**src/rtl/mul_iter.sv**
```systemverilog
// Iterative 32x32->64 shift-add multiplier with valid/ready result handshake.
// Define MUL_RADIX4_EN to retire two multiplier bits per RUN cycle (16 iterations instead of 32).
module mul_iter (
    input  logic        Clock,
    input  logic        nReset,
    input  logic        Start,
    input  logic [5:0]  Func,
    input  logic [31:0] A,
    input  logic [31:0] B,
    input  logic        Flush,
    input  logic        Ready,
    output logic        Busy,
    output logic        Valid,
    output logic [63:0] Out,
    output logic [5:0]  FuncOut,
    output logic        ACCEn
);

`ifdef MUL_RADIX4_EN
    localparam int unsigned NumIter = 16;
    localparam int unsigned Step    = 2;
`else
    localparam int unsigned NumIter = 32;
    localparam int unsigned Step    = 1;
`endif

    localparam logic [5:0] FnMadd  = 6'b000000;
    localparam logic [5:0] FnMaddu = 6'b000001;
    localparam logic [5:0] FnMsub  = 6'b000100;
    localparam logic [5:0] FnMsubu = 6'b000101;

    typedef enum logic [1:0] {StIdle, StRun, StFix, StDone} state_e;

    state_e      state_q;
    logic [5:0]  cnt_q;
    logic [63:0] mcand_q;
    logic [31:0] mplier_q;
    logic [63:0] prod_q;
    logic        neg_q;
    logic [5:0]  func_q;
    logic [63:0] out_q;
    logic [5:0]  func_out_q;
    logic        accen_q;
    logic        busy_q;
    logic        valid_q;

    logic        accept;
    logic        op_signed;
    logic [31:0] mag_a;
    logic [31:0] mag_b;
    logic [63:0] addend;
    logic [63:0] prod_fix;
    logic        is_acc;

    always_comb begin
        accept    = Start && !Flush &&
                    ((state_q == StIdle) || ((state_q == StDone) && Ready));
        op_signed = ~Func[0];
        mag_a     = (op_signed && A[31]) ? (~A + 32'd1) : A;
        mag_b     = (op_signed && B[31]) ? (~B + 32'd1) : B;
`ifdef MUL_RADIX4_EN
        addend = '0;
        unique case (mplier_q[1:0])
            2'd0: addend = '0;
            2'd1: addend = mcand_q;
            2'd2: addend = mcand_q << 1;
            2'd3: addend = mcand_q + (mcand_q << 1);
        endcase
`else
        addend = mplier_q[0] ? mcand_q : '0;
`endif
        prod_fix = neg_q ? (~prod_q + 64'd1) : prod_q;
        is_acc   = 1'b0;
        case (func_q)
            FnMadd, FnMaddu, FnMsub, FnMsubu: is_acc = 1'b1;
            default:                          is_acc = 1'b0;
        endcase
    end

    always_ff @(posedge Clock or negedge nReset) begin
        if (!nReset) begin
            state_q    <= StIdle;
            cnt_q      <= '0;
            mcand_q    <= '0;
            mplier_q   <= '0;
            prod_q     <= '0;
            neg_q      <= 1'b0;
            func_q     <= '0;
            out_q      <= '0;
            func_out_q <= '0;
            accen_q    <= 1'b0;
            busy_q     <= 1'b0;
            valid_q    <= 1'b0;
        end else if (Flush) begin
            // Result registers keep their last values; only the handshake is dropped.
            state_q <= StIdle;
            busy_q  <= 1'b0;
            valid_q <= 1'b0;
        end else if (accept) begin
            state_q  <= StRun;
            func_q   <= Func;
            mcand_q  <= {32'd0, mag_a};
            mplier_q <= mag_b;
            prod_q   <= '0;
            neg_q    <= op_signed && (A[31] ^ B[31]);
            cnt_q    <= 6'(NumIter);
            busy_q   <= 1'b1;
            valid_q  <= 1'b0;
        end else begin
            unique case (state_q)
                StIdle: ;
                StRun: begin
                    // Counter reaching zero costs one extra RUN cycle before FIX.
                    if (cnt_q == 6'd0) begin
                        state_q <= StFix;
                    end else begin
                        prod_q   <= prod_q + addend;
                        mcand_q  <= mcand_q << Step;
                        mplier_q <= mplier_q >> Step;
                        cnt_q    <= cnt_q - 6'd1;
                    end
                end
                StFix: begin
                    out_q      <= prod_fix;
                    func_out_q <= func_q;
                    accen_q    <= is_acc;
                    busy_q     <= 1'b0;
                    valid_q    <= 1'b1;
                    state_q    <= StDone;
                end
                StDone: begin
                    if (Ready) begin
                        valid_q <= 1'b0;
                        state_q <= StIdle;
                    end
                end
            endcase
        end
    end

    assign Busy    = busy_q;
    assign Valid   = valid_q;
    assign Out     = out_q;
    assign FuncOut = func_out_q;
    assign ACCEn   = accen_q;

endmodule

```
**config.mk**
```make
export PLATFORM = asap7
export DESIGN_NAME = mul_iter
export DESIGN_NICKNAME = d
export VERILOG_FILES = /design/src/rtl/mul_iter.sv
export SDC_FILE = /design/constraint.sdc
export NUM_CORES = 1
export LEC_CHECK = 0
export ABC_AREA = 1
export BUFFER_PORTS_ARGS = -buffer_cell BUFx3_ASAP7_75t_R
export CORE_MARGIN = 1
export CORE_UTILIZATION = 56
export CORNER = BC
export CTS_CLUSTER_DIAMETER = 25
export CTS_CLUSTER_SIZE = 16
export DETAILED_ROUTE_END_ITERATION = 12
export HOLD_SLACK_MARGIN = 2.0
export PLACE_DENSITY = 0.88
export SLEW_MARGIN = 15
export SYNTH_ARGS = -nofsm -noshare
export SYNTH_HDL_FRONTEND = slang
export SYNTH_SLANG_ARGS = --single-unit
```
**constraint.sdc**
```tcl
# times in ps, capacitances in fF
create_clock -name Clock -period 270 [get_ports Clock]
set_input_delay 67.5 -clock Clock [delete_from_list [all_inputs] [get_ports Clock]]
set_output_delay 67.5 -clock Clock [all_outputs]
set_load 5 [all_outputs]
```
* Word-level counts from Yosys, hierarchy flattened
Index checks and enable logic that the tools add are counted.
Widths: inputs -> output; s select.
** Word-level totals
- Output and inout port bits :: 73
- Logic and storage cells :: 83
- Bits in registers :: 248
** Cells by class
- $add $sub $neg :: 5
- Eq/ne operators :: 9
- Reduce and logical (&&, ||, !) cells :: 21
- Bitwise logic cells :: 7
- Muxes and demuxes :: 29
** Operator list (number)
- $mux 64 :: 8
- $mux 32 :: 5
- $add 32x1->32 const B :: 2
- $add 64x1->64 const B :: 1
- $add 64x64->64 :: 1
- $not 32->32 :: 2
- $not 64->64 :: 1
- $mux 6 :: 3
- $eq 6x3->1 const B :: 2
- $logic_not 6->1 :: 2
- $reduce_and 3->1 :: 3
- $mux 2 :: 4
- $ne 4x4->1 const B :: 2
- $mux 1 :: 7
- $eq 6x1->1 const B :: 1
- $logic_and 1x1->1 :: 6
- $pmux 2 s3 :: 1
- $sub 6x1->6 const B :: 1
- $reduce_bool 5->1 :: 1
- $eq 2x2->1 const B :: 2
- $reduce_and 2->1 :: 2
- $reduce_bool 4->1 :: 1
- $reduce_or 4->1 :: 1
- $not 1->1 :: 3
- other kinds (9) :: 9

* Logic depth before layout (Yosys ltp)
- Depth after elaboration :: 6
- Mapped depth :: 16

* Worst setup path before layout
No wires, ideal clock.
- Path kind :: reg2reg
- From :: register mplier_q[0]
- To :: register prod_q[59]
- Setup time :: 15.2 ps
- Period minus slack after synthesis :: 281.9 ps
- Buffers on the path :: 3
- Slack :: -11.9 ps
- Data arrival time :: 266.8 ps
- Stages on the path, launching flop included :: 15
- Cells stage by stage :: DFFASRHQNx1 -> BUFx12f -> BUFx12f -> BUFx12f -> NOR2x1 -> XOR2x2 -> NAND2x1 -> NOR2x1 -> NAND2x1 -> NOR2x1 -> NAND2x1 -> AOI21x1 -> OAI21x1 -> NAND2x1 -> OAI21x1
** On the way
- Word-level cells in the longest chain between the ends :: 5
** RTL lines
- start: declaration :: line 37 : logic [31:0] mplier_q;
- start signal: assignment :: line 103 : mplier_q <= mag_b;
- start signal: assignment :: line 119 : mplier_q <= mplier_q >> Step;
- $mux 64 :: line 70 : addend = mplier_q[0] ? mcand_q : '0;
- $add 64x64->64 :: line 117 : prod_q <= prod_q + addend;
- $mux 64 :: line 114 : if (cnt_q == 6'd0) begin
- $mux 64 :: line 110 : unique case (state_q)
- $mux 64 :: line 99 : end else if (accept) begin
- end signal: assignment :: line 117
- end: declaration :: line 38 : logic [63:0] prod_q;
Every way passes these cells. The select of a mux whose other input is x is not followed.
A chain may end at the register's enable or synchronous reset.

* Final worst setup path
- From :: register mplier_q[0]
- To :: register prod_q[62]
Same word-level chain as after synthesis.

==> flow_summary.html <==
<table>
<tr><th>Metric</th><th>Value</th></tr>
<tr><th colspan="2">Power</th></tr>
<tr><td>Switch Pwr</td><td>0.00388 W</td></tr>
<tr><td>Fraction of power spent switching nets</td><td>0.440</td></tr>
<tr><td>Combinational fraction of design power</td><td>0.627</td></tr>
<tr><td>Int Pwr</td><td>0.00494 W</td></tr>
<tr><td>Share of power burned in registers</td><td>0.248</td></tr>
<tr><td>Part of the power in the clock network</td><td>0.125</td></tr>
<tr><td>Leakage</td><td>238 nW</td></tr>
<tr><td>Power per Cell Area</td><td>23,100 mW/mm^2</td></tr>
<tr><td>Peak supply drop</td><td>between 0.009 and 0.01 V</td></tr>
<tr><th colspan="2">Timing</th></tr>
<tr><td>Setup repair after global routing missed its margin</td><td>yes</td></tr>
<tr><td>Hold Fails Final Rpt</td><td>0</td></tr>
<tr><td>Crit path time final</td><td>303 ps</td></tr>
<tr><td>Slew at the pin closest to its max-slew limit</td><td>150 ps</td></tr>
<tr><td>Highest achievable clock rate</td><td>3.30 GHz</td></tr>
<tr><td>Worst hold margin</td><td>6.79 ps</td></tr>
<tr><td>Clock skew after layout</td><td>approximately 7.0 ps</td></tr>
<tr><td>Post-route setup slack</td><td>-33.1 ps</td></tr>
<tr><td>Slew Limit Headroom</td><td>0.532</td></tr>
<tr><td>Max Slew Vio Count</td><td>0</td></tr>
<tr><td>Total setup violations reported at the end of the flow</td><td>54</td></tr>
<tr><td>Ratio of final minimum period to clock period</td><td>1.12</td></tr>
<tr><th colspan="2">Synth</th></tr>
<tr><td>Cell Area, Synth</td><td>314 um^2</td></tr>
<tr><td>Dominant combinational cell family by area after synthesis</td><td>compound AO/OA/AOI/OAI gates</td></tr>
<tr><td>Adder-cell area share of the yosys netlist</td><td>0</td></tr>
<tr><td>Number of flip-flops and latches in the synthesized netlist</td><td>248</td></tr>
<tr><td>Most used flip-flop cell after synthesis</td><td>DFFASRHQNx1_ASAP7_75t_R</td></tr>
<tr><td>Fraction of the mapped netlist area in compound gates</td><td>0.282</td></tr>
<tr><td>Parity-gate share of the synthesized area counting xor and xnor cells</td><td>0.0643</td></tr>
<tr><td>Largest cells by area after synthesis</td><td>DFFASRHQNx1_ASAP7_75t_R 30%, OAI21x1_ASAP7_75t_R 9.4%, NOR2x1_ASAP7_75t_R 8.0%</td></tr>
<tr><td>Fraction of the mapped netlist area in simple logic gates</td><td>0.271</td></tr>
<tr><td>Share of Yosys cell area claimed by the top area cell type</td><td>0.299</td></tr>
<tr><td>Post-synthesis instance total</td><td>2,573</td></tr>
<tr><td>Fraction of registers with async set/reset</td><td>1.00</td></tr>
<tr><td>Area leader, netlist</td><td>DFFASRHQNx1_ASAP7_75t_R</td></tr>
<tr><td>Share of the yosys chip area belonging to registers</td><td>0.299</td></tr>
<tr><td>Most used standard cell by instance count after synthesis</td><td>INVx1_ASAP7_75t_R</td></tr>
<tr><td>Average cell area after synthesis</td><td>0.122 um^2</td></tr>
<tr><td>YS warnings</td><td>1</td></tr>
<tr><td>Distinct cells, synth</td><td>40</td></tr>
<tr><td>Ranking of synthesized cells by instance count</td><td>407 x INVx1_ASAP7_75t_R, 287 x NOR2x1_ASAP7_75t_R, 253 x OAI21x1_ASAP7_75t_R</td></tr>
<tr><th colspan="2">Route</th></tr>
<tr><td>M3 routed WL</td><td>about 4000 um</td></tr>
<tr><td>Routed length on M2</td><td>between 2000 and 2500 um</td></tr>
<tr><td>Routed via count</td><td>between 20k and 30k</td></tr>
<tr><td>Count of routing violations after the opening detailed-route iteration</td><td>about 470</td></tr>
<tr><td>Max layer used</td><td>M7</td></tr>
<tr><td>DR pass1 iterations</td><td>4</td></tr>
<tr><td>Length of routed M4 wiring</td><td>approximately 1300 um</td></tr>
<tr><td>Number of nets still failing antenna checks after routing</td><td>0</td></tr>
<tr><td>Average wire length per cell after detail routing</td><td>2.33 um</td></tr>
<tr><td>Drc violations</td><td>0</td></tr>
<tr><td>Via density per instance</td><td>between 7 and 8</td></tr>
<tr><td>Sum of routed wire length over all layers</td><td>roughly 8000 um</td></tr>
<tr><th colspan="2">Placed design</th></tr>
<tr><td>Number of port buffers</td><td>147</td></tr>
<tr><td>Minimum setup slack after placement</td><td>-28.7 ps</td></tr>
<tr><td>Final weighted congestion in routability-driven placement</td><td>0.646</td></tr>
<tr><td>Detailed Place HPWL</td><td>6360 um</td></tr>
<tr><td>Post-detailed-placement cell area</td><td>368 um^2</td></tr>
<tr><th colspan="2">Die</th></tr>
<tr><td>Core ar.</td><td>556 um^2</td></tr>
<tr><td>Die footprint</td><td>660 um^2</td></tr>
<tr><td>Starting Density</td><td>0.565</td></tr>
<tr><td>Y dimension of the die</td><td>25.7 um</td></tr>
<tr><td>Top-level port count</td><td>roughly 150</td></tr>
<tr><td>Count of standard-cell rows</td><td>between 80 and 90</td></tr>
<tr><td>Width of the die</td><td>25.7 um</td></tr>
<tr><th colspan="2">Finish</th></tr>
<tr><td>Summed area of non-filler cells in the final layout</td><td>382 um^2</td></tr>
<tr><td>Share of cells above drive strength 1</td><td>0.323</td></tr>
<tr><td>Footprint of the multi-input gates</td><td>200 um^2</td></tr>
<tr><td>Total of fill cells in the finished design</td><td>2,351</td></tr>
<tr><td>Synth-to-Final Area Change</td><td>21.7%</td></tr>
<tr><td>Core occupancy in the finished layout</td><td>0.688</td></tr>
<tr><td>Antenna diodes</td><td>0</td></tr>
<tr><td>Flip-flop and latch area</td><td>94.0 um^2</td></tr>
<tr><td>NumNets Final</td><td>between 3k and 4k</td></tr>
<tr><th colspan="2">CTS</th></tr>
<tr><td>Clock buffers created by TritonCTS</td><td>19</td></tr>
<tr><td>Worst-path clk slew</td><td>12 ps</td></tr>
<tr><td>Clock network latency to the later pin of the worst-skew pair</td><td>a little under 70 ps</td></tr>
<tr><td>H-tree depth reported by CTS</td><td>1</td></tr>
<tr><td>Clk root buf</td><td>BUFx8_ASAP7_75t_R</td></tr>
<tr><td># clock sinks</td><td>248</td></tr>
<tr><td>Hold-fix buffers, CTS</td><td>0</td></tr>
<tr><td>Clock tree from TritonCTS</td><td>built</td></tr>
<tr><td>Number of buffers on the longest clock path</td><td>3</td></tr>
<tr><th colspan="2">Global route</th></tr>
<tr><td>Largest net degree at the start of global routing</td><td>97</td></tr>
<tr><td>Number of global-route vias before repair</td><td>23.6k</td></tr>
<tr><td>Sum of overflow across all layers after global routing</td><td>0</td></tr>
<tr><td>Global-route wire length before repair</td><td>roughly 12,000 um</td></tr>
<tr><td>Global-route usage over all layers</td><td>0.141</td></tr>
<tr><th colspan="2">Worst setup path</th></tr>
<tr><td>Kind of end point of the critical path</td><td>flop</td></tr>
<tr><td>Required time of the critical path</td><td>322 ps</td></tr>
<tr><td>Arrival time of the worst setup path</td><td>355 ps</td></tr>
<tr><td>Most frequent cell on the critical path</td><td>OAI21x1_ASAP7_75t_R</td></tr>
<tr><td>Sequence of cells on the critical path</td><td>BUFx6f, BUFx12f, NOR2x2, NAND2x1, OAI21x1, NAND2x1, NOR2x1, AND2x2, OAI21x1, AOI21x1, OAI21x1, NAND2x1, AND2x2, OAI21x1</td></tr>
<tr><td>Max stage delay on crit path</td><td>42 ps</td></tr>
<tr><td>Critical path type</td><td>flop to flop</td></tr>
<tr><td>Largest driver fanout on the critical path</td><td>10</td></tr>
<tr><td>Worst Setup Start Kind</td><td>flop</td></tr>
<tr><td>Critical-path top delay cell</td><td>DFFASRHQNx1_ASAP7_75t_R</td></tr>
<tr><th colspan="2">Hold path</th></tr>
<tr><td>Worst Hold Class</td><td>primary input to async pin</td></tr>
<tr><th colspan="2">Flow run</th></tr>
<tr><td>Max cap viols</td><td>0</td></tr>
<tr><th colspan="2">Outcome</th></tr>
<tr><td>Violations in the final reports</td><td>setup timing</td></tr>
<tr><td>Status</td><td>complete, but fails checks</td></tr>
</table>
final cells by class:
class | instances | area share
tie cells | 248 | 0.0284
inverters | 420 | 0.0494
clock inverters | 1 | 0.000839
well taps | 174 | 0.0133
repair buffers | 510 | 0.125
multi-input cells | 1817 | 0.523
flip-flops and latches | 248 | 0.246
clock buffers | 19 | 0.0148
cell usage in the layout (no fill, tap or decap), types with 7 or more instances in the layout:
| cell type | instances |
|---|---|
| AND3x1_ASAP7_75t_R | 79 |
| OR5x1_ASAP7_75t_R | 7 |
| TIEHIx1_ASAP7_75t_R | 248 |
| NOR3x1_ASAP7_75t_R | 13 |
| XOR2x2_ASAP7_75t_R | 115 |
| INVx1_ASAP7_75t_R | 396 |
| XNOR2x2_ASAP7_75t_R | 11 |
| OR3x1_ASAP7_75t_R | 11 |
| OA21x2_ASAP7_75t_R | 59 |
| DFFASRHQNx1_ASAP7_75t_R | 248 |
| AO32x1_ASAP7_75t_R | 20 |
| AND4x1_ASAP7_75t_R | 20 |
| BUFx16f_ASAP7_75t_R | 17 |
| BUFx3_ASAP7_75t_R | 475 |
| AO221x1_ASAP7_75t_R | 14 |
| INVx2_ASAP7_75t_R | 19 |
| OR2x2_ASAP7_75t_R | 16 |
| OAI22x1_ASAP7_75t_R | 42 |
| AO22x1_ASAP7_75t_R | 37 |
| AND2x2_ASAP7_75t_R | 117 |
| BUFx6f_ASAP7_75t_R | 27 |
| NAND2x1_ASAP7_75t_R | 200 |
| AO21x1_ASAP7_75t_R | 194 |
| OAI21x1_ASAP7_75t_R | 253 |
| NAND2x2_ASAP7_75t_R | 64 |
| OR4x1_ASAP7_75t_R | 10 |
| NOR2x1_ASAP7_75t_R | 244 |
| OA22x2_ASAP7_75t_R | 9 |
| NOR2x2_ASAP7_75t_R | 80 |
| AND2x4_ASAP7_75t_R | 11 |
| AOI21x1_ASAP7_75t_R | 155 |
| NAND3x1_ASAP7_75t_R | 14 |
layer usage:
metal / GRT usage / vias to the layer above
M4: 0.0443 / 188
M1: - / 9515
M5: 0.0233 / 10
M7: 0 / -
M2: 0.316 / 13672
M6: 0 / 2
M3: 0.300 / 2050
worst paths after layout:
check                       startpoint    endpoint  slack [ps]  cells past startpoint
max                        mplier_q[0]  prod_q[62]         -33                     14
min                             nReset  prod_q[63]           7                      1
max reg2reg                mplier_q[0]  prod_q[62]         -33                     14
min reg2reg                    Out[51]     Out[51]          38                      1
max in group asynchronous       nReset  prod_q[24]         155                      2
min in group Clock             Func[1]   func_q[1]          13                      2
power groups by stage:
stage / Clock (W) / Combinational, W / Sequential [W]
floorplan: 0 / 0.00400 / 0.00218
global placement: 0 / 0.00512 / 0.00219
CTS: 0.00110 / 0.00538 / 0.00218
finish: 0.00110 / 0.00553 / 0.00219
detailed placement: 0 / 0.00520 / 0.00221
global route: 0.00114 / 0.00569 / 0.00221
cells by family after synthesis:
| logic type | after synthesis |
|---|---|
| flops | 248 |
| compound gates | 793 |
| buf+inv | 507 |
| xor+xnor | 126 |
| other cells | 1 |
| simple gates | 898 |
flip-flops by register name, summed over array words and instances (netlist names):
signal,count
mplier_q,32
ACCEn,1
cnt_q,6
neg_q,1
Busy,1
prod_q,64
Out,64
FuncOut,6
Valid,1
func_q,6
mcand_q,64
state_q,2
repair_timing:
item / CTS / global route
resized for setup: 25 / 38
pin swaps: 42 / 46
cloned: 1 / 2
setup endpoints to repair: 80 / 106
setup buffers: 25 / 22
per-stage QoR:
stage                     TNS, ps  power (W)  cells
after floorplan              -275    0.00617   2820
after global placement       -506    0.00731   3367
after detailed placement     -670    0.00740   3367
after CTS                    -813    0.00866   3413
after global routing        -1320    0.00904   3437
final                       -1148    0.00882   3437
worst max-delay path: cells and delay by family, from the launching register on:
family	cells	cell delay (ps)
AOI/OAI and AO/OA	5	77
buffers and inverters	2	38
DFF	1	42
and+or+nand+nor	7	114
Power figures use the tool's default switching activity.
